<file path="src/rtl/risc_debug_pkg.sv">
// Shared types and default timing constants for the debug capture/display path.
package risc_debug_pkg;

  typedef enum logic [1:0] {
    MODE_HALT = 2'b00,
    MODE_STEP = 2'b01,
    MODE_SLOW = 2'b10,
    MODE_FULL = 2'b11
  } run_mode_t;

  // 20 ms button settle time and 4 Hz slow-run rate at a 50 MHz system clock
  localparam int DEFAULT_DEBOUNCE_CYCLES = 1_000_000;
  localparam int DEFAULT_SLOW_DIV        = 12_500_000;

endpackage

</file>
<file path="src/rtl/debounce_edge.sv">
// Synchronizes and debounces a raw push-button, then emits a one-cycle pulse
// on each rising edge of the settled level.
module debounce_edge
  import risc_debug_pkg::*;
#(
  parameter int DEBOUNCE_CYCLES = DEFAULT_DEBOUNCE_CYCLES
) (
  input  logic clock,
  input  logic reset_n,
  input  logic btn_raw,
  output logic rise
);

  localparam int CNT_W = $clog2(DEBOUNCE_CYCLES + 1);

  logic             sync_p0;
  logic             sync_p1;
  logic             level;
  logic             level_q;
  logic [CNT_W-1:0] stable_cnt;

  always_ff @(posedge clock or negedge reset_n) begin
    if (!reset_n) begin
      sync_p0    <= 1'b0;
      sync_p1    <= 1'b0;
      level      <= 1'b0;
      level_q    <= 1'b0;
      stable_cnt <= '0;
    end else begin
      sync_p0 <= btn_raw;
      sync_p1 <= sync_p0;
      level_q <= level;
      // Level only moves after an unbroken run of disagreeing samples
      if (sync_p1 == level) begin
        stable_cnt <= '0;
      end else if (stable_cnt == CNT_W'(DEBOUNCE_CYCLES - 1)) begin
        level      <= sync_p1;
        stable_cnt <= '0;
      end else begin
        stable_cnt <= stable_cnt + CNT_W'(1);
      end
    end
  end

  assign rise = level & ~level_q;

endmodule

</file>
<file path="src/rtl/risc_debug_capture.sv">
// Core execution control (halt/step/slow/full) and post-cycle snapshot of the
// core's observable state for the debug display.
module risc_debug_capture
  import risc_debug_pkg::*;
#(
  parameter int WIDTH           = 32,
  parameter int DEBOUNCE_CYCLES = DEFAULT_DEBOUNCE_CYCLES,
  parameter int SLOW_DIV        = DEFAULT_SLOW_DIV
) (
  input  logic             clock,
  input  logic             reset_n,
  input  run_mode_t        mode,
  input  logic             step_btn,
  input  logic             freeze,
  input  logic [WIDTH-1:0] core_pc,
  input  logic [WIDTH-1:0] core_instruction,
  input  logic [WIDTH-1:0] core_alu_result,
  input  logic [WIDTH-1:0] core_reg_data1,
  input  logic [WIDTH-1:0] core_reg_data2,
  input  logic [WIDTH-1:0] core_mem_data,
  output logic             core_clk_en,
  output logic [WIDTH-1:0] dbg_pc,
  output logic [WIDTH-1:0] dbg_instruction,
  output logic [WIDTH-1:0] dbg_alu_result,
  output logic [WIDTH-1:0] dbg_reg_data1,
  output logic [WIDTH-1:0] dbg_reg_data2,
  output logic [WIDTH-1:0] dbg_mem_data,
  output logic [31:0]      dbg_cycle_count,
  output logic             snapshot_valid,
  output logic             halted
);

  localparam int DIV_W = $clog2(SLOW_DIV);

  logic             step_rise;
  logic             clk_en_nxt;
  logic             cap_pend;
  logic             div_wrap;
  logic [DIV_W-1:0] div_cnt;

  debounce_edge #(
    .DEBOUNCE_CYCLES(DEBOUNCE_CYCLES)
  ) u_step_btn (
    .clock   (clock),
    .reset_n (reset_n),
    .btn_raw (step_btn),
    .rise    (step_rise)
  );

  assign div_wrap = (div_cnt == DIV_W'(SLOW_DIV - 1));
  assign halted   = (mode == MODE_HALT) || (mode == MODE_STEP);

  // Step presses seen outside STEP mode simply fall through here
  always_comb begin
    clk_en_nxt = 1'b0;
    case (mode)
      MODE_HALT: clk_en_nxt = 1'b0;
      MODE_STEP: clk_en_nxt = step_rise;
      MODE_SLOW: clk_en_nxt = div_wrap;
      MODE_FULL: clk_en_nxt = 1'b1;
      default:   clk_en_nxt = 1'b0;
    endcase
  end

  // Stage 0 -> 1: clock-enable issue; stage 1 -> 2: capture pending
  always_ff @(posedge clock or negedge reset_n) begin
    if (!reset_n) begin
      div_cnt         <= '0;
      core_clk_en     <= 1'b0;
      cap_pend        <= 1'b0;
      snapshot_valid  <= 1'b0;
      dbg_cycle_count <= '0;
    end else begin
      if ((mode != MODE_SLOW) || div_wrap) begin
        div_cnt <= '0;
      end else begin
        div_cnt <= div_cnt + DIV_W'(1);
      end
      core_clk_en    <= clk_en_nxt;
      cap_pend       <= core_clk_en;
      snapshot_valid <= cap_pend & ~freeze;
      if (core_clk_en) begin
        dbg_cycle_count <= dbg_cycle_count + 32'd1;
      end
    end
  end

  // Stage 2: snapshot registers, loaded one cycle after the enabled core edge
  always_ff @(posedge clock or negedge reset_n) begin
    if (!reset_n) begin
      dbg_pc          <= '0;
      dbg_instruction <= '0;
      dbg_alu_result  <= '0;
      dbg_reg_data1   <= '0;
      dbg_reg_data2   <= '0;
      dbg_mem_data    <= '0;
    end else if (cap_pend && !freeze) begin
      dbg_pc          <= core_pc;
      dbg_instruction <= core_instruction;
      dbg_alu_result  <= core_alu_result;
      dbg_reg_data1   <= core_reg_data1;
      dbg_reg_data2   <= core_reg_data2;
      dbg_mem_data    <= core_mem_data;
    end
  end

endmodule

</file>
<file path="config.mk">
export PLATFORM = asap7
export DESIGN_NAME = risc_debug_capture
export DESIGN_NICKNAME = d
export VERILOG_FILES = /design/src/rtl/risc_debug_pkg.sv /design/src/rtl/debounce_edge.sv /design/src/rtl/risc_debug_capture.sv
export SDC_FILE = /design/constraint.sdc
export NUM_CORES = 1
export LEC_CHECK = 0
export BUFFER_PORTS_ARGS = -buffer_cell BUFx2_ASAP7_75t_R
export CAP_MARGIN = 20
export CELL_PAD_IN_SITES_DETAIL_PLACEMENT = 0
export CELL_PAD_IN_SITES_GLOBAL_PLACEMENT = 1
export CORE_ASPECT_RATIO = 1.4
export CORE_MARGIN = 1.5
export CORE_UTILIZATION = 30
export CORNER = TC
export DETAILED_ROUTE_END_ITERATION = 10
export GPL_TIMING_DRIVEN = 0
export PLACE_DENSITY_LB_ADDON = 0.08
export SLEW_MARGIN = 20
export SYNTH_ARGS = -nofsm -noshare
export SYNTH_HDL_FRONTEND = slang
export SYNTH_HIERARCHICAL = 1
export SYNTH_MINIMUM_KEEP_SIZE = 0
export SYNTH_SLANG_ARGS = --single-unit
</file>
<file path="constraint.sdc">
# times in ps, capacitances in fF
create_clock -name clock -period 785 [get_ports clock]
set_input_delay 78.5 -clock clock [delete_from_list [all_inputs] [get_ports clock]]
set_output_delay 78.5 -clock clock [all_outputs]
set_load 3 [all_outputs]
</file>
<file path="asap7_excerpts/config.mk">
# From asap7/config.mk (excerpt)
# The design's config.mk overrides what is set with ?=.
export DONT_USE_CELLS          = *x1p*_ASAP7* *xp*_ASAP7*
export DONT_USE_CELLS          += SDF* ICG*
export PLACE_DENSITY ?= 0.60
export MIN_ROUTING_LAYER       ?= M2
export MIN_CLK_ROUTING_LAYER   ?= M4
export MAX_ROUTING_LAYER       ?= M7
</file>
<file path="asap7_excerpts/tech.lef">
# From asap7/lef/asap7_tech_1x_201209.lef (excerpt)
LAYER M1
  TYPE ROUTING ;
  DIRECTION VERTICAL ;
  PITCH 0.036 ;
  WIDTH 0.018 ;
END M1
LAYER M2
  TYPE ROUTING ;
  DIRECTION HORIZONTAL ;
  WIDTH 0.018 ;
  PITCH 0.045 0.036 ;
END M2
LAYER M3
  TYPE ROUTING ;
  DIRECTION VERTICAL ;
  PITCH 0.036 ;
  WIDTH 0.018 ;
END M3
LAYER M4
  TYPE ROUTING ;
  DIRECTION HORIZONTAL ;
  PITCH 0.048 ;
  WIDTH 0.024 ;
END M4
LAYER M5
  TYPE ROUTING ;
  DIRECTION VERTICAL ;
  PITCH 0.048 ;
  WIDTH 0.024 ;
END M5
LAYER M6
  TYPE ROUTING ;
  DIRECTION HORIZONTAL ;
  PITCH 0.064 ;
  WIDTH 0.032 ;
END M6
LAYER M7
  TYPE ROUTING ;
  DIRECTION VERTICAL ;
  PITCH 0.064 ;
  WIDTH 0.032 ;
  TYPE ROUTING ;
  DIRECTION VERTICAL ;
END M7
# From asap7/lef/asap7sc7p5t_28_R_1x_220121a.lef (excerpt)
SITE asap7sc7p5t
  CLASS CORE ;
  SIZE 0.054 BY 0.270 ;
END asap7sc7p5t
</file>
<file path="asap7_excerpts/setRC.tcl">
# From asap7/setRC.tcl (excerpt)
# kohm/um and fF/um, for estimates until the routed wires are extracted.
set_layer_rc -layer M2 -resistance 4.62311E-02 -capacitance 1.84542E-01
set_layer_rc -layer M3 -resistance 3.63251E-02 -capacitance 1.53955E-01
set_layer_rc -layer M4 -resistance 2.03083E-02 -capacitance 1.89434E-01
set_layer_rc -layer M5 -resistance 1.93005E-02 -capacitance 1.71593E-01
set_layer_rc -layer M6 -resistance 1.18619E-02 -capacitance 1.76146E-01
set_layer_rc -layer M7 -resistance 1.25311E-02 -capacitance 1.47030E-01
set_wire_rc -signal -resistance 3.23151E-02 -capacitance 1.73323E-01
set_wire_rc -clock -resistance 5.13971E-02 -capacitance 1.44549E-01
</file>
<file path="asap7_excerpts/cells.lib">
/* An excerpt, not the whole library; the values are those that the flow read. It holds, for a
   selection of cell families, the type with the most instances after synthesis (run 1). It also
   covers part of the worst setup path after layout (run 1). Some of that path's arcs have their
   delay table, in full. Further tables are examples, with their first few index points only. All
   files have the units and conditions of the first. Everything else is left out. */
/* asap7/lib/NLDM/asap7sc7p5t_AO_RVT_TT_nldm_211120.lib.gz */
library (asap7sc7p5t_AO_RVT_TT_nldm_211120) {
  delay_model : table_lookup;
  capacitive_load_unit (1,ff);
  leakage_power_unit : "1pW";
  time_unit : "1ps";
  voltage_unit : "1V";
  input_threshold_pct_fall : 50;
  input_threshold_pct_rise : 50;
  nom_temperature : 25;
  nom_voltage : 0.7;
  output_threshold_pct_fall : 50;
  output_threshold_pct_rise : 50;
  slew_lower_threshold_pct_fall : 10;
  slew_lower_threshold_pct_rise : 10;
  slew_upper_threshold_pct_fall : 90;
  slew_upper_threshold_pct_rise : 90;
  operating_conditions (PVT_0P7V_25C) {
    process : 1;
    temperature : 25;
    voltage : 0.7;
  }
  lu_table_template (delay_template_7x7_x1) {
    variable_1 : input_net_transition;
    variable_2 : total_output_net_capacitance;
  }
  cell (AOI211x1_ASAP7_75t_R) {
    area : 0.17496;
    pin (Y) {
      direction : output;
      function : "(!A1 * !B * !C) + (!A2 * !B * !C)";
      max_capacitance : 46.08;
      timing () {
        related_pin : "A2";
        timing_sense : negative_unate;
        timing_type : combinational;
        cell_fall (delay_template_7x7_x1) {
          index_1 ("5, 10, 20, 40, 80, 160, 320");
          index_2 ("0.72, 1.44, 2.88, 5.76, 11.52, 23.04, 46.08");
          values ( \
            "14.7871, 19.052, 27.4202, 43.9233, 76.7217, 142.139, 272.87", \
            "16.3811, 20.6297, 28.9657, 45.4955, 78.2914, 143.686, 274.422", \
            "19.4833, 23.7347, 32.1728, 48.5665, 81.4881, 146.805, 277.43", \
            "25.1845, 30.3451, 38.8025, 55.4117, 88.0605, 153.301, 283.954", \
            "33.5238, 40.0553, 50.7297, 68.9828, 101.605, 167.002, 297.316", \
            "44.9018, 53.3038, 67.5966, 91.6459, 128.98, 193.675, 324.518", \
            "61.1453, 72.1256, 91.0619, 122.07, 171.999, 248.48, 379.254" \
          );
        }
      }
    }
    pin (A1) {
      direction : input;
      capacitance : 0.821352;
      rise_capacitance : 0.813361;
      fall_capacitance : 0.821352;
    }
    pin (A2) {
      direction : input;
      capacitance : 0.905058;
      rise_capacitance : 0.889274;
      fall_capacitance : 0.905058;
    }
    pin (B) {
      direction : input;
      capacitance : 0.880672;
      rise_capacitance : 0.866963;
      fall_capacitance : 0.880672;
    }
    pin (C) {
      direction : input;
      capacitance : 0.96419;
      rise_capacitance : 0.96419;
      fall_capacitance : 0.96351;
    }
  }
}
/* asap7/lib/NLDM/asap7sc7p5t_INVBUF_RVT_TT_nldm_220122.lib.gz */
library (asap7sc7p5t_INVBUF_RVT_TT_nldm_211120) {
  cell (INVx1_ASAP7_75t_R) {
    area : 0.04374;
    leakage_power () {
      value : 51.1588;
    }
    pin (Y) {
      direction : output;
      function : "!A";
      max_capacitance : 46.08;
    }
    pin (A) {
      direction : input;
      capacitance : 0.619928;
      rise_capacitance : 0.619928;
      fall_capacitance : 0.619647;
    }
  }
}
/* asap7/lib/NLDM/asap7sc7p5t_SEQ_RVT_TT_nldm_220123.lib */
library (asap7sc7p5t_SEQ_RVT_TT_nldm_220123) {
  lu_table_template (delay_template_7x7) {
    variable_1 : input_net_transition;
    variable_2 : total_output_net_capacitance;
  }
  power_lut_template (passive_power_template_7x1) {
    variable_1 : input_transition_time;
  }
  cell (DFFASRHQNx1_ASAP7_75t_R) {
    area : 0.37908;
    leakage_power () {
      value : 288.555;
    }
    pin (QN) {
      direction : output;
      function : "IQN";
      max_capacitance : 46.08;
      timing () {
        related_pin : "CLK";
        timing_sense : non_unate;
        timing_type : rising_edge;
        cell_fall (delay_template_7x7) {
          index_1 ("5, 10, 20, 40, 80, 160, 320");
          index_2 ("0.72, 1.44, 2.88, 5.76, 11.52, 23.04, 46.08");
          values ( \
            "52.3163, 58.133, 67.2161, 80.6453, 102.26, 141.037, 216.121", \
            "54.0278, 59.8579, 68.9454, 82.3745, 103.994, 142.767, 217.848", \
            "57.3852, 63.2169, 72.3062, 85.7377, 107.359, 146.133, 221.215", \
            "63.0432, 68.8819, 77.9739, 91.4094, 113.046, 151.79, 226.828", \
            "71.2421, 77.1001, 86.1947, 99.6339, 121.274, 160.028, 235.072", \
            "82.509, 88.3227, 97.4044, 110.844, 132.466, 171.227, 246.26", \
            "97.6352, 103.419, 112.47, 125.896, 147.549, 186.348, 261.403" \
          );
        }
      }
    }
    pin (CLK) {
      direction : input;
      capacitance : 0.462899;
      rise_capacitance : 0.462899;
      fall_capacitance : 0.461096;
      internal_power () {
        when : "(!D * !RESETN * !SETN * !QN)";
        rise_power (passive_power_template_7x1) {
          index_1 ("5, 10");
          values ( \
            "0.267014, 0.264108" \
          );
        }
      }
    }
    pin (D) {
      direction : input;
      capacitance : 0.561679;
      rise_capacitance : 0.561679;
      fall_capacitance : 0.558755;
    }
    pin (RESETN) {
      direction : input;
      capacitance : 0.73979;
      rise_capacitance : 0.73979;
      fall_capacitance : 0.737324;
    }
    pin (SETN) {
      direction : input;
      capacitance : 1.07945;
      rise_capacitance : 1.07724;
      fall_capacitance : 1.07945;
    }
    ff (IQN,IQNN) {
      clear : "!SETN";
      clocked_on : "CLK";
      next_state : "!D";
      preset : "!RESETN";
    }
  }
}
/* asap7/lib/NLDM/asap7sc7p5t_SIMPLE_RVT_TT_nldm_211120.lib.gz */
library (asap7sc7p5t_SIMPLE_RVT_TT_nldm_211120) {
  cell (AND2x2_ASAP7_75t_R) {
    area : 0.08748;
    leakage_power () {
      value : 149.786;
    }
    pin (Y) {
      direction : output;
      function : "(A * B)";
      max_capacitance : 92.16;
    }
    pin (A) {
      direction : input;
      capacitance : 0.483326;
      rise_capacitance : 0.483326;
      fall_capacitance : 0.470103;
    }
    pin (B) {
      direction : input;
      capacitance : 0.526322;
      rise_capacitance : 0.526025;
      fall_capacitance : 0.526322;
    }
  }
}
</file>
Cells and area after synthesis (run 1), for the excerpt's cell types
{"lib_cell": "DFFASRHQNx1", "n": 275, "total_area_um2": 104.247}
{"lib_cell": "INVx1", "n": 240, "total_area_um2": 10.498}
{"lib_cell": "AND2x2", "n": 208, "total_area_um2": 18.196}
{"lib_cell": "AOI211x1", "n": 1, "total_area_um2": 0.175}
{"lib_cell": "types not in the excerpt (27)", "n": 456, "total_area_um2": 43.784}
{"lib_cell": "all cells", "n": 1180, "total_area_um2": 176.899}

Slew, load and delay along the final worst setup path (run 1)
With extracted wires. A load is pins plus wire; the timer also models wire resistance, so a delay can differ from the table's value at that load.
{"block": "layout_launch", "path_type": "register -> register", "launch_clk_at_ps": 85.7}
{"lib_cell": "DFFASRHQNx1", "arc": "CLK -> QN", "edges": "rise -> fall", "input_wire_delay_ps": 0.0, "input_slew_ps": 17.2, "fanout": 5, "load_cap_fF": 4.00, "arc_delay_ps": 76.3, "out_arrival_ps": 162.1}
{"lib_cell": "OR5x1", "arc": "E -> Y", "edges": "fall -> fall", "input_wire_delay_ps": 0.4, "input_slew_ps": 47.3, "fanout": 1, "load_cap_fF": 0.73, "arc_delay_ps": 52.6, "out_arrival_ps": 215.0}
{"lib_cell": "BUFx3", "arc": "A -> Y", "edges": "fall -> fall", "input_wire_delay_ps": 0.1, "input_slew_ps": 16.0, "fanout": 9, "load_cap_fF": 7.73, "arc_delay_ps": 28.1, "out_arrival_ps": 243.2}
{"lib_cell": "INVx1", "arc": "A -> Y", "edges": "fall -> rise", "input_wire_delay_ps": 1.0, "input_slew_ps": 23.5, "fanout": 2, "load_cap_fF": 1.17, "arc_delay_ps": 14.7, "out_arrival_ps": 258.9}
{"lib_cell": "AND5x1", "arc": "C -> Y", "edges": "rise -> rise", "input_wire_delay_ps": 0.1, "input_slew_ps": 16.7, "fanout": 1, "load_cap_fF": 1.17, "arc_delay_ps": 42.7, "out_arrival_ps": 301.7}
{"lib_cell": "AOI211x1", "arc": "A2 -> Y", "edges": "rise -> fall", "input_wire_delay_ps": 0.1, "input_slew_ps": 20.7, "fanout": 6, "load_cap_fF": 4.45, "arc_delay_ps": 41.2, "out_arrival_ps": 343.0}
{"lib_cell": "BUFx3", "arc": "A -> Y", "edges": "fall -> fall", "input_wire_delay_ps": 0.3, "input_slew_ps": 67.7, "fanout": 10, "load_cap_fF": 7.33, "arc_delay_ps": 41.9, "out_arrival_ps": 385.2}
{"lib_cell": "AND2x2", "arc": "A -> Y", "edges": "fall -> fall", "input_wire_delay_ps": 1.7, "input_slew_ps": 24.5, "fanout": 1, "load_cap_fF": 0.62, "arc_delay_ps": 25.1, "out_arrival_ps": 412.0}
{"block": "layout_capture", "t_arrival_ps": 412.0, "t_required_ps": 862.8, "setup_slack_ps": 450.8}

==> results.sh, run 1 <==
export IMPL_crit_type="reg2reg"
export IMPL_die_w_um=23.5
export IMPL_route_m4_wl_um=731
export IMPL_vias=12800
export IMPL_worst_r2r_cell_count=7
export IMPL_max_cap_viol_count=0
export IMPL_timing_critical_path_from_type="flop"
export IMPL_routed_wirelength_mm=5.02
export IMPL_first_global_vias=11800
export IMPL_cp_cell_sequence="OR5x1 -> BUFx3 -> INVx1 -> AND5x1 -> AOI211x1 -> BUFx3 -> AND2x2"
export IMPL_finalCritPeriodShare_pct=42.6
export IMPL_fraction_of_the_yosys_area_taken_by_sequential_cells_pct=58.9
export IMPL_avgViaCountPerCell=6.05
export IMPL_grt_use_total_pct=7.84
export IMPL_timing_reg2reg_setup_slack_ps=451
export IMPL_slew_headroom_pct=50.8
export IMPL_clock_latency_ps=87
export IMPL_dr_first_iter_drc_count=226
export IMPL_pin_count_of_the_biggest_net_entering_global_routing=73
export IMPL_numPortBuffers=424
export IMPL_cts_num_sinks=275
export IMPL_drt_pre_antenna_iters=4
export IMPL_grt_first_pass_wirelength_mm=7.36
export IMPL_holdPathEnd="u_step_btn/sync_p0"
export IMPL_regToRegEndpoint="div_cnt[17]"
export IMPL_cts_buffers_inserted=17
export IMPL_drive_above_1_share_pct=40.6
export IMPL_placement_cell_area_um2=227
export IMPL_netSwitchingFraction_pct=33.1
export IMPL_holdPathStages=2
export IMPL_timing_hold_worst_class="in2reg"
export IMPL_longest_individual_stage_delay_on_the_worst_path_ps=76
export IMPL_synthArstFlopShare_pct=100
export IMPL_cts_resized=0
export IMPL_maxSlewViolCount=0
export IMPL_critical_path_slowest_cell="DFFASRHQNx1_ASAP7_75t_R"
export IMPL_cts_h_tree_lvls=1
export IMPL_synthDominantAreaCellType="DFFASRHQNx1_ASAP7_75t_R"
export IMPL_pin_count=425
export IMPL_number_of_synthesis_warnings=33
export IMPL_holdCritStartpoint="step_btn"
export IMPL_routedLengthm2_mm=1.87
export IMPL_syn_inst=1180
export IMPL_critical_path_max_fanout=10
export IMPL_power_density_nw_per_um2=4170
export IMPL_placementRows=105
export IMPL_detailed_place_hpwl_mm=3.93
export IMPL_die_y_um=31.7
export IMPL_power_net_switching_w=0.000324
export IMPL_initial_utilization_pct=30.5
export IMPL_final_hold_violation_count=0
export IMPL_synth_most_common_cell="DFFASRHQNx1_ASAP7_75t_R"
export IMPL_power_share_sequential_pct=40.0
export IMPL_int_pwr_w=0.000654
export IMPL_floorplan_die_area_um2=746
export IMPL_synth_cell_area_um2=177
export IMPL_outcome="finished clean"
export IMPL_cts_tree="done"
export IMPL_ys_flop_type="DFFASRHQNx1_ASAP7_75t_R"
export IMPL_ys_types=31
export IMPL_ctsLongestPathBuffers=3
export IMPL_p_comb_share_pct=27.0
export IMPL_netlist_top_cells_count="275 x DFFASRHQNx1_ASAP7_75t_R, 240 x INVx1_ASAP7_75t_R, 208 x AND2x2_ASAP7_75t_R"
export IMPL_place_congestion=0.550
export IMPL_detailroute_wirelength_m3_mm=2.14
export IMPL_totalNegativeSetupSlack_ps=0
export IMPL_final_antenna_diode_count=0
export IMPL_maxClockFrequency_ghz=2.99
export IMPL_fillCellCount=3031
export IMPL_floorplan_core_area_um2=580
export IMPL_total_leakage_power_nw=168
export IMPL_route_detailed_drc=0
export IMPL_routedWlPerCell_um=2.37
export IMPL_clk_transition_reported_paths_ps=17
export IMPL_yosys_area_top_type_share_pct=58.9
export IMPL_postSynthAreaPerCell_um2=0.150
export IMPL_rsz0062_at_grt="false"
export IMPL_total_of_endpoints_with_negative_setup_slack_in_the_final_report=0
export IMPL_regToRegStartpoint="div_cnt[0]"
export IMPL_cts_root_buf="BUFx8_ASAP7_75t_R"
export IMPL_endpoint_kind="flop"
export IMPL_fin_worst_skew_ps=7.82
export IMPL_fin_crit_ps=334
export IMPL_globalRouteOverflowTotal=0
export IMPL_cp_data_arrival_time_ps=412
export IMPL_total_power_w=0.000978
export IMPL_layout_cell_area_non_filler_um2=234
export IMPL_multi_input_area_um2=58.1
export IMPL_timing_critical_path_required_ps=863
export IMPL_number_of_antenna_violating_nets_in_the_routed_design=0
export IMPL_vdd_ir_drop_max_uv=1980
export IMPL_seq_area_um2=104
export IMPL_nNetsFinal=2099
export IMPL_tightest_slew_ps=158
export IMPL_p_clk_share_pct=33.0
export IMPL_ys_seq_elements=275
export IMPL_post_cts_setup_buffer_count=0
export IMPL_flow_area_growth_from_synthesis_pct=32.5
export IMPL_critical_path_top_cell_by_count="BUFx3_ASAP7_75t_R"
export IMPL_netlist_top_cells_area="DFFASRHQNx1_ASAP7_75t_R 59%, AND2x2_ASAP7_75t_R 10%, AO21x1_ASAP7_75t_R 9.6%, INVx1_ASAP7_75t_R 5.9%, BUFx2_ASAP7_75t_R 1.9%"
## metal layers
| layer | up-vias | track usage [%] |
|---|---|---|
| M1 | 4805 | - |
| M2 | 7075 | 16.7 |
| M3 | 744 | 14.2 |
| M4 | 199 | 5.26 |
| M5 | 2 | 2.68 |
| M6 | 0 | 0 |
| M7 | - | 0 |
## cell usage in the layout (no fill, tap or decap), types with 4 or more instances in the layout
cell type	Yosys	layout
INVx1_ASAP7_75t_R	240	240
AND3x1_ASAP7_75t_R	27	27
BUFx16f_ASAP7_75t_R	0	14
OR2x2_ASAP7_75t_R	14	14
BUFx2_ASAP7_75t_R	45	471
AOI21x1_ASAP7_75t_R	5	5
DFFASRHQNx1_ASAP7_75t_R	275	275
BUFx3_ASAP7_75t_R	4	4
OR5x1_ASAP7_75t_R	9	9
XNOR2x2_ASAP7_75t_R	19	19
AO21x1_ASAP7_75t_R	194	194
XOR2x2_ASAP7_75t_R	9	9
BUFx8_ASAP7_75t_R	0	7
TIEHIx1_ASAP7_75t_R	2	275
AND2x2_ASAP7_75t_R	208	208
OAI21x1_ASAP7_75t_R	19	19
OA211x2_ASAP7_75t_R	5	5
OR4x1_ASAP7_75t_R	17	17
NOR2x1_ASAP7_75t_R	8	8
OA21x2_ASAP7_75t_R	8	8
NAND2x1_ASAP7_75t_R	19	19
OR3x1_ASAP7_75t_R	36	36
## worst max-delay path: cells and delay by family (launching register included)
family	cells	cell delay (ps)
buf+inv	3	85
simple gates	3	120
flops	1	76
compound gates	1	41
## cells by family after synthesis
group	Yosys count	share of synthesized area, %
AO/OA/AOI/OAI	235	12.4
XOR/XNOR	30	2.74
buffers and inverters	291	8.15
flip-flops	275	58.9
other	2	0.0495
AND/OR/NAND/NOR	347	17.7
## power by group through the flow
stage                     Clock, W  Sequential [W]  Combinational [W]
final                     0.000322        0.000391           0.000264
after global routing      0.000344        0.000394           0.000278
after detailed placement         0        0.000399           0.000266
after floorplan                  0        0.000397           0.000157
after CTS                 0.000332        0.000392           0.000267
after global placement           0        0.000401           0.000263
## how the worst max path moves through the flow
stage,startpoint,endpoint,slack (ps),cells past startpoint
3_3_place_gp,reset_n,dbg_instruction[6],160,1
4_1_cts,div_cnt[0],div_cnt[17],449,7
3_5_place_dp,core_clk_en,dbg_cycle_count[20],456,6
2_1_floorplan,div_cnt[0],div_cnt[17],476,6
5_1_grt,div_cnt[0],div_cnt[17],434,7
6_report,div_cnt[0],div_cnt[17],451,7
## metrics by stage
stage               hold slack [ps]  cells  setup WS, ps  util, %
floorplan                      46.6   1453           476        -
global placement               47.6   2087           160     38.9
detailed placement             46.9   2090           456     39.2
CTS                            5.54   2121           449     40.4
global route                   3.73   2121           434     40.4
finish                         9.65   2121           451     40.4
## state kept, by name, summed over array words and instances, names as in the netlist
name,count
dbg_alu_result,32
dbg_cycle_count,32
dbg_instruction,32
dbg_mem_data,32
dbg_pc,32
dbg_reg_data1,32
dbg_reg_data2,32
div_cnt,24
u_step_btn/stable_cnt,20
cap_pend,1
core_clk_en,1
snapshot_valid,1
u_step_btn/level,1
u_step_btn/level_q,1
u_step_btn/sync_p0,1
u_step_btn/sync_p1,1
## area by class of cell
| type | count | area share [%] |
|---|---|---|
| Sequential cell | 275 | 44.5 |
| Multi-Input combinational cell | 612 | 24.8 |
| Timing Repair Buffer | 429 | 13.9 |
| Tie cell | 275 | 5.13 |
| Inverter | 240 | 4.48 |
| Clock buffer | 24 | 2.66 |
| Tap cell | 210 | 2.61 |
| Buffer | 51 | 1.67 |
| Clock inverter | 5 | 0.311 |
## repair_timing
item                                    in CTS  in global routing
hold buffers                                 2                  0
endpoints found under the hold margin        9                  0
endpoints found under the setup margin       0                  0
(Power assumes the default switching activity.)
==> run 2: changes to the inputs <==
- clock period: 785 -> 320 ps (I/O delays scaled with it)
==> run 2 against run 1 <==
Effect of this change:
- final area increased by 13%
- sequential power increased by 150%
- global-route usage increased by 0.38 points
- sequential share of layout area decreased by 5.0 points
- non-clock buffer count increased by 407
- hold slack improved by 2.2 ps
- utilization increased by 5.2 points
- clock-buffer cell count unchanged
- maximum frequency increased by 6.3%
- cell count increased by 19%
==> results.sh, run 2 (synthesis results as in run 1) <==
export IMPL_route_detailed_drc=0
export IMPL_maxClockFrequency_ghz=3.18
export IMPL_cts_num_sinks=275
export IMPL_die_w_um=23.5
export IMPL_timing_critical_path_required_ps=386
export IMPL_cp_cell_sequence="OR5x1 -> OR4x1 -> OR3x1 -> XOR2x2 -> AND2x2"
export IMPL_clk_transition_reported_paths_ps=22
export IMPL_cts_buffers_inserted=17
export IMPL_layout_cells_most_common_list="865 x BUFx2_ASAP7_75t_R, 275 x DFFASRHQNx1_ASAP7_75t_R, 275 x TIEHIx1_ASAP7_75t_R"
export IMPL_outcome="finished clean"
export IMPL_fin_worst_skew_ps=8.36
export IMPL_cts_h_tree_lvls=1
export IMPL_final_antenna_diode_count=0
export IMPL_pin_count=425
export IMPL_power_net_switching_w=0.000819
export IMPL_power_share_sequential_pct=38.6
export IMPL_total_of_endpoints_with_negative_setup_slack_in_the_final_report=0
export IMPL_flow_area_growth_from_synthesis_pct=49.4
export IMPL_cts_tree="done"
export IMPL_detailed_place_hpwl_mm=3.93
export IMPL_floorplan_core_area_um2=580
export IMPL_drive_above_1_share_pct=51.0
export IMPL_cts_root_buf="BUFx8_ASAP7_75t_R"
export IMPL_final_core_utilization_pct=45.6
export IMPL_slew_headroom_pct=41.0
export IMPL_floorplan_die_area_um2=746
export IMPL_total_leakage_power_nw=197
export IMPL_endpoint_kind="flop"
export IMPL_hold_slack_ps=11.8
export IMPL_max_cap_viol_count=0
export IMPL_numPortBuffers=424
export IMPL_nNetsFinal=2506
export IMPL_p_comb_share_pct=29.5
export IMPL_vdd_ir_drop_max_uv=5310
export IMPL_place_congestion=0.550
export IMPL_grt_use_total_pct=8.22
export IMPL_routedWlPerCell_um=2.07
export IMPL_p_clk_share_pct=31.9
export IMPL_grt_first_pass_wirelength_mm=7.90
export IMPL_placementRows=105
export IMPL_first_global_vias=13700
export IMPL_clock_latency_ps=87
export IMPL_tightest_slew_ps=189
export IMPL_pin_count_of_the_biggest_net_entering_global_routing=73
export IMPL_crit_type="reg2reg"
export IMPL_fin_crit_ps=314
export IMPL_timing_hold_worst_class="in2reg"
export IMPL_critical_path_top_delay_family="simple AND/OR/NAND/NOR gates"
export IMPL_vias=14700
export IMPL_avgViaCountPerCell=5.80
export IMPL_timing_critical_path_from_type="flop"
export IMPL_critical_path_slowest_cell="DFFASRHQNx1_ASAP7_75t_R"
export IMPL_ctsLongestPathBuffers=3
export IMPL_timing_reg2reg_setup_slack_ps=6
export IMPL_final_hold_violation_count=0
export IMPL_routed_wirelength_mm=5.23
export IMPL_power_density_nw_per_um2=9400
export IMPL_globalRouteOverflowTotal=0
export IMPL_int_pwr_w=0.00167
export IMPL_cp_data_arrival_time_ps=380
export IMPL_initial_utilization_pct=30.5
export IMPL_finalCritPeriodShare_pct=98.2
export IMPL_maxSlewViolCount=0
export IMPL_die_y_um=31.7
export IMPL_critical_path_max_fanout=6
export IMPL_final_common_cell="BUFx2_ASAP7_75t_R"
export IMPL_cp_num_buf_inv=0
export IMPL_number_of_antenna_violating_nets_in_the_routed_design=0
export IMPL_longest_individual_stage_delay_on_the_worst_path_ps=79
export IMPL_dr_first_iter_drc_count=191
export IMPL_drt_pre_antenna_iters=4
export IMPL_netSwitchingFraction_pct=33.0
export IMPL_rsz0062_at_grt="true"
run 2: metrics by stage:
| step | instance area, um2 | cells | setup slack, ps | power (W) | setup TNS, ps |
|---|---|---|---|---|---|
| floorplan | 189 | 1453 | 11.3 | 0.00136 | 0 |
| global placement | 226 | 2087 | -259 | 0.00163 | -63071 |
| detailed placement | 227 | 2090 | -9.09 | 0.00163 | -98.3 |
| CTS | 264 | 2521 | 1.70 | 0.00252 | 0 |
| global route | 264 | 2528 | -1.35 | 0.00258 | -1.35 |
| finish | 264 | 2528 | 5.72 | 0.00249 | 0 |
run 2: what timing repair did:
action / 4_1_cts / 5_1_grt
hold buffers: 396 / 1
setup buffers: 6 / 6
pin swaps: 2 / 1
endpoints found under the hold margin: 259 / 2
setup endpoints to repair: 24 / 18
gates cloned: 0 / 0
run 2: area by class of cell:
cell class                      instances  area (um2)
Buffer                                 51        3.92
Tie cell                              275        12.0
Tap cell                              210        6.12
Timing Repair Buffer                  836        62.4
Clock inverter                          5       0.729
Fill cell                            3134         316
Clock buffer                           24        6.23
Inverter                              240        10.5
Multi-Input combinational cell        612        58.1
Sequential cell                       275         104
run 2: tightest hold or removal path, cell delays in order:
cell and delay (ps):
BUFx2_ASAP7_75t_R 15, BUFx2_ASAP7_75t_R 17, BUFx2_ASAP7_75t_R 17, AND2x2_ASAP7_75t_R 18, AO21x1_ASAP7_75t_R 17
run 2: metal layers:
| metal | wire length [um] | vias to the layer above | GRT usage, % |
|---|---|---|---|
| M3 | 2380 | 799 | 16.0 |
| M7 | 0 | - | 0 |
| M2 | 2050 | 8049 | 18.7 |
| M4 | 606 | 188 | 3.83 |
| M6 | 0 | 0 | 0 |
| M1 | - | 5619 | - |
| M5 | 200 | 4 | 1.87 |
run 2: final timing paths:
path | cells past startpoint | from | end
max reg2reg | 5 | div_cnt[5] | div_cnt[17]
min in group asynchronous | 5 | reset_n | dbg_reg_data2[5]
max | 5 | div_cnt[5] | div_cnt[17]
max in group asynchronous | 5 | reset_n | dbg_alu_result[26]
min reg2reg | 1 | u_step_btn/sync_p0 | u_step_btn/sync_p1
min | 5 | core_reg_data2[12] | dbg_reg_data2[12]
run 2: power groups by stage:
stage	registers, W	logic [W]	clock network [W]
floorplan	0.000973	0.000386	0
global placement	0.000983	0.000646	0
detailed placement	0.000979	0.000652	0
CTS	0.000961	0.000741	0.000815
global route	0.000965	0.000773	0.000843
finish	0.000960	0.000734	0.000792
==> run 3: changes to the inputs <==
==> constraint.sdc (replaced) <==
# times in ps, capacitances in fF
create_clock -name clock -period 320 [get_ports clock]
set_input_delay 64 -clock clock [delete_from_list [all_inputs] [get_ports clock]]
set_output_delay 64 -clock clock [all_outputs]
set_load 3 [all_outputs]
==> run 3 against run 2 <==
Effect of this change:
- wire length shrank 3.8%
- total power shrank 3.4%
- register-to-register slack is essentially flat
- clock skew shrank 0.052 ps
- clock power is essentially flat
- non-clock buffer count shrank 390
- combinational power shrank 11%
- die area is the same
==> results.sh, run 3 (synthesis results as in run 1) <==
export IMPL_avgViaCountPerCell=6.01
export IMPL_layout_cell_area_non_filler_um2=236
export IMPL_regToRegEndpoint="div_cnt[17]"
export IMPL_finalCritPeriodShare_pct=98.4
export IMPL_timing_critical_path_required_ps=386
export IMPL_clk_transition_reported_paths_ps=21
export IMPL_fin_worst_skew_ps=8.30
export IMPL_cp_endpoint="div_cnt[17]"
export IMPL_drt_pre_antenna_iters=4
export IMPL_fin_crit_ps=315
export IMPL_slew_headroom_pct=50.6
export IMPL_vias=12900
export IMPL_cp_num_buf_inv=1
export IMPL_timing_reg2reg_setup_slack_ps=5
export IMPL_routed_wirelength_mm=5.03
export IMPL_cp_data_arrival_time_ps=381
export IMPL_total_of_endpoints_with_negative_setup_slack_in_the_final_report=0
export IMPL_cp_cell_sequence="OR5x1 -> BUFx3 -> OR4x1 -> OR3x1 -> XOR2x2 -> AND2x2"
export IMPL_flow_area_growth_from_synthesis_pct=33.3
export IMPL_longest_individual_stage_delay_on_the_worst_path_ps=63
export IMPL_cts_num_sinks=275
export IMPL_route_m4_wl_um=729
export IMPL_cts_tree="done"
export IMPL_floorplan_die_area_um2=746
export IMPL_critical_path_top_delay_family="simple AND/OR/NAND/NOR gates"
export IMPL_crit_type="reg2reg"
export IMPL_critical_path_max_fanout=9
export IMPL_globalRouteOverflowTotal=0
export IMPL_vdd_ir_drop_max_uv=4840
export IMPL_grt_use_total_pct=7.85
export IMPL_detailroute_wirelength_m3_mm=2.14
export IMPL_placement_cell_area_um2=227
export IMPL_floorplan_core_area_um2=580
export IMPL_clock_latency_ps=87
export IMPL_maxSlewViolCount=0
export IMPL_critical_path_slowest_cell="DFFASRHQNx1_ASAP7_75t_R"
export IMPL_dr_first_iter_drc_count=201
export IMPL_total_leakage_power_nw=170
export IMPL_nNetsFinal=2116
export IMPL_initial_utilization_pct=30.5
export IMPL_tightest_slew_ps=158
export IMPL_layout_cells_most_common_list="475 x BUFx2_ASAP7_75t_R, 275 x DFFASRHQNx1_ASAP7_75t_R, 275 x TIEHIx1_ASAP7_75t_R"
export IMPL_endpoint_kind="flop"
export IMPL_cts_buffers_inserted=17
export IMPL_final_common_cell="BUFx2_ASAP7_75t_R"
export IMPL_die_w_um=23.5
export IMPL_worst_path_stages=6
export IMPL_outcome="finished clean"
export IMPL_timing_critical_path_from_type="flop"
export IMPL_rsz0062_at_grt="true"
export IMPL_routedWlPerCell_um=2.35
export IMPL_worst_setup_path_startpoint="div_cnt[0]"
export IMPL_final_hold_violation_count=0
export IMPL_regToRegStartpoint="div_cnt[0]"
export IMPL_cts_root_buf="BUFx8_ASAP7_75t_R"
export IMPL_cts_h_tree_lvls=1
export IMPL_number_of_antenna_violating_nets_in_the_routed_design=0
export IMPL_routedLengthm2_mm=1.88
export IMPL_drive_above_1_share_pct=41.1
export IMPL_placementRows=105
export IMPL_pin_count=425
export IMPL_timing_hold_worst_class="in2reg"
export IMPL_ctsLongestPathBuffers=3
export IMPL_maxClockFrequency_ghz=3.18
export IMPL_detailed_place_hpwl_mm=3.93
export IMPL_place_congestion=0.550
export IMPL_grt_first_pass_wirelength_mm=7.37
export IMPL_die_y_um=31.7
export IMPL_power_density_nw_per_um2=10200
export IMPL_first_global_vias=11800
export IMPL_pin_count_of_the_biggest_net_entering_global_routing=73
export IMPL_max_cap_viol_count=0
export IMPL_cts_resized=0
export IMPL_final_antenna_diode_count=0
export IMPL_worst_r2r_cell_count=6
export IMPL_total_power_w=0.00240
export IMPL_route_detailed_drc=0
export IMPL_numPortBuffers=424
[run 3: power breakdown]
part | switching, W | total (W) | leakage (nW) | internal, W
Sequential | 0.0000445 | 0.000960 | 44.5 | 0.000915
Clock | 0.000375 | 0.000791 | 10.2 | 0.000416
Combinational | 0.000375 | 0.000650 | 116 | 0.000275
Total | 0.000794 | 0.00240 | 170 | 0.00161
[run 3: per-stage QoR]
stage	util, %	std cells	TNS, ps	hold WS, ps	setup slack, ps
floorplan	-	1453	0	42.8	11.3
global placement	38.9	2087	-71871	47.6	-291
detailed placement	39.2	2090	-98.3	46.9	-9.09
CTS	40.5	2130	0	0.140	1.70
global route	40.6	2138	-1.44	6.11	-1.44
finish	40.6	2138	0	10.1	5.19
[run 3: per-layer routing]
metal / up-vias / share of wire (%) / GRT usage (%)
M3: 738 / 43 / 14.3
M6: 0 / 0 / 0
M2: 7077 / 37 / 16.8
M7: - / 0 / 0
M1: 4839 / - / -
M5: 2 / 5.6 / 2.68
M4: 198 / 14 / 5.22
[run 3: worst register-to-register path, stage delays in order, from the launching register on]
cell and delay [ps]:
DFFASRHQNx1_ASAP7_75t_R 63, OR5x1_ASAP7_75t_R 50, BUFx3_ASAP7_75t_R 28, OR4x1_ASAP7_75t_R 54, OR3x1_ASAP7_75t_R 43, XOR2x2_ASAP7_75t_R 38, AND2x2_ASAP7_75t_R 19
[run 3: area by class of cell]
cell class,count,area [um2]
fill,3043,344
clock inverter,5,0.729
timing repair buffer,446,33.9
clock buffer,24,6.23
tie,275,12.0
buffer,51,3.92
tap,210,6.12
multi-input combinational,612,58.1
sequential,275,104
inverter,240,10.5
[run 3: worst min path at each step]
stage                     cells after the start  slack (ps)               start                 end
after floorplan                               0          43             reset_n            cap_pend
after global placement                        1          48  u_step_btn/sync_p0  u_step_btn/sync_p1
after detailed placement                      1          47  u_step_btn/sync_p0  u_step_btn/sync_p1
after CTS                                     2         0.1             reset_n    dbg_reg_data2[1]
after global routing                          3           6   core_mem_data[19]    dbg_mem_data[19]
final                                         3          10  core_reg_data2[10]   dbg_reg_data2[10]
[run 3: timing repair]
| item | CTS | global route |
|---|---|---|
| hold endpoints to repair | 63 | 2 |
| setup buffers | 6 | 7 |
| setup endpoints to repair | 24 | 18 |
| hold buffers | 5 | 1 |
| pin swaps | 2 | 1 |
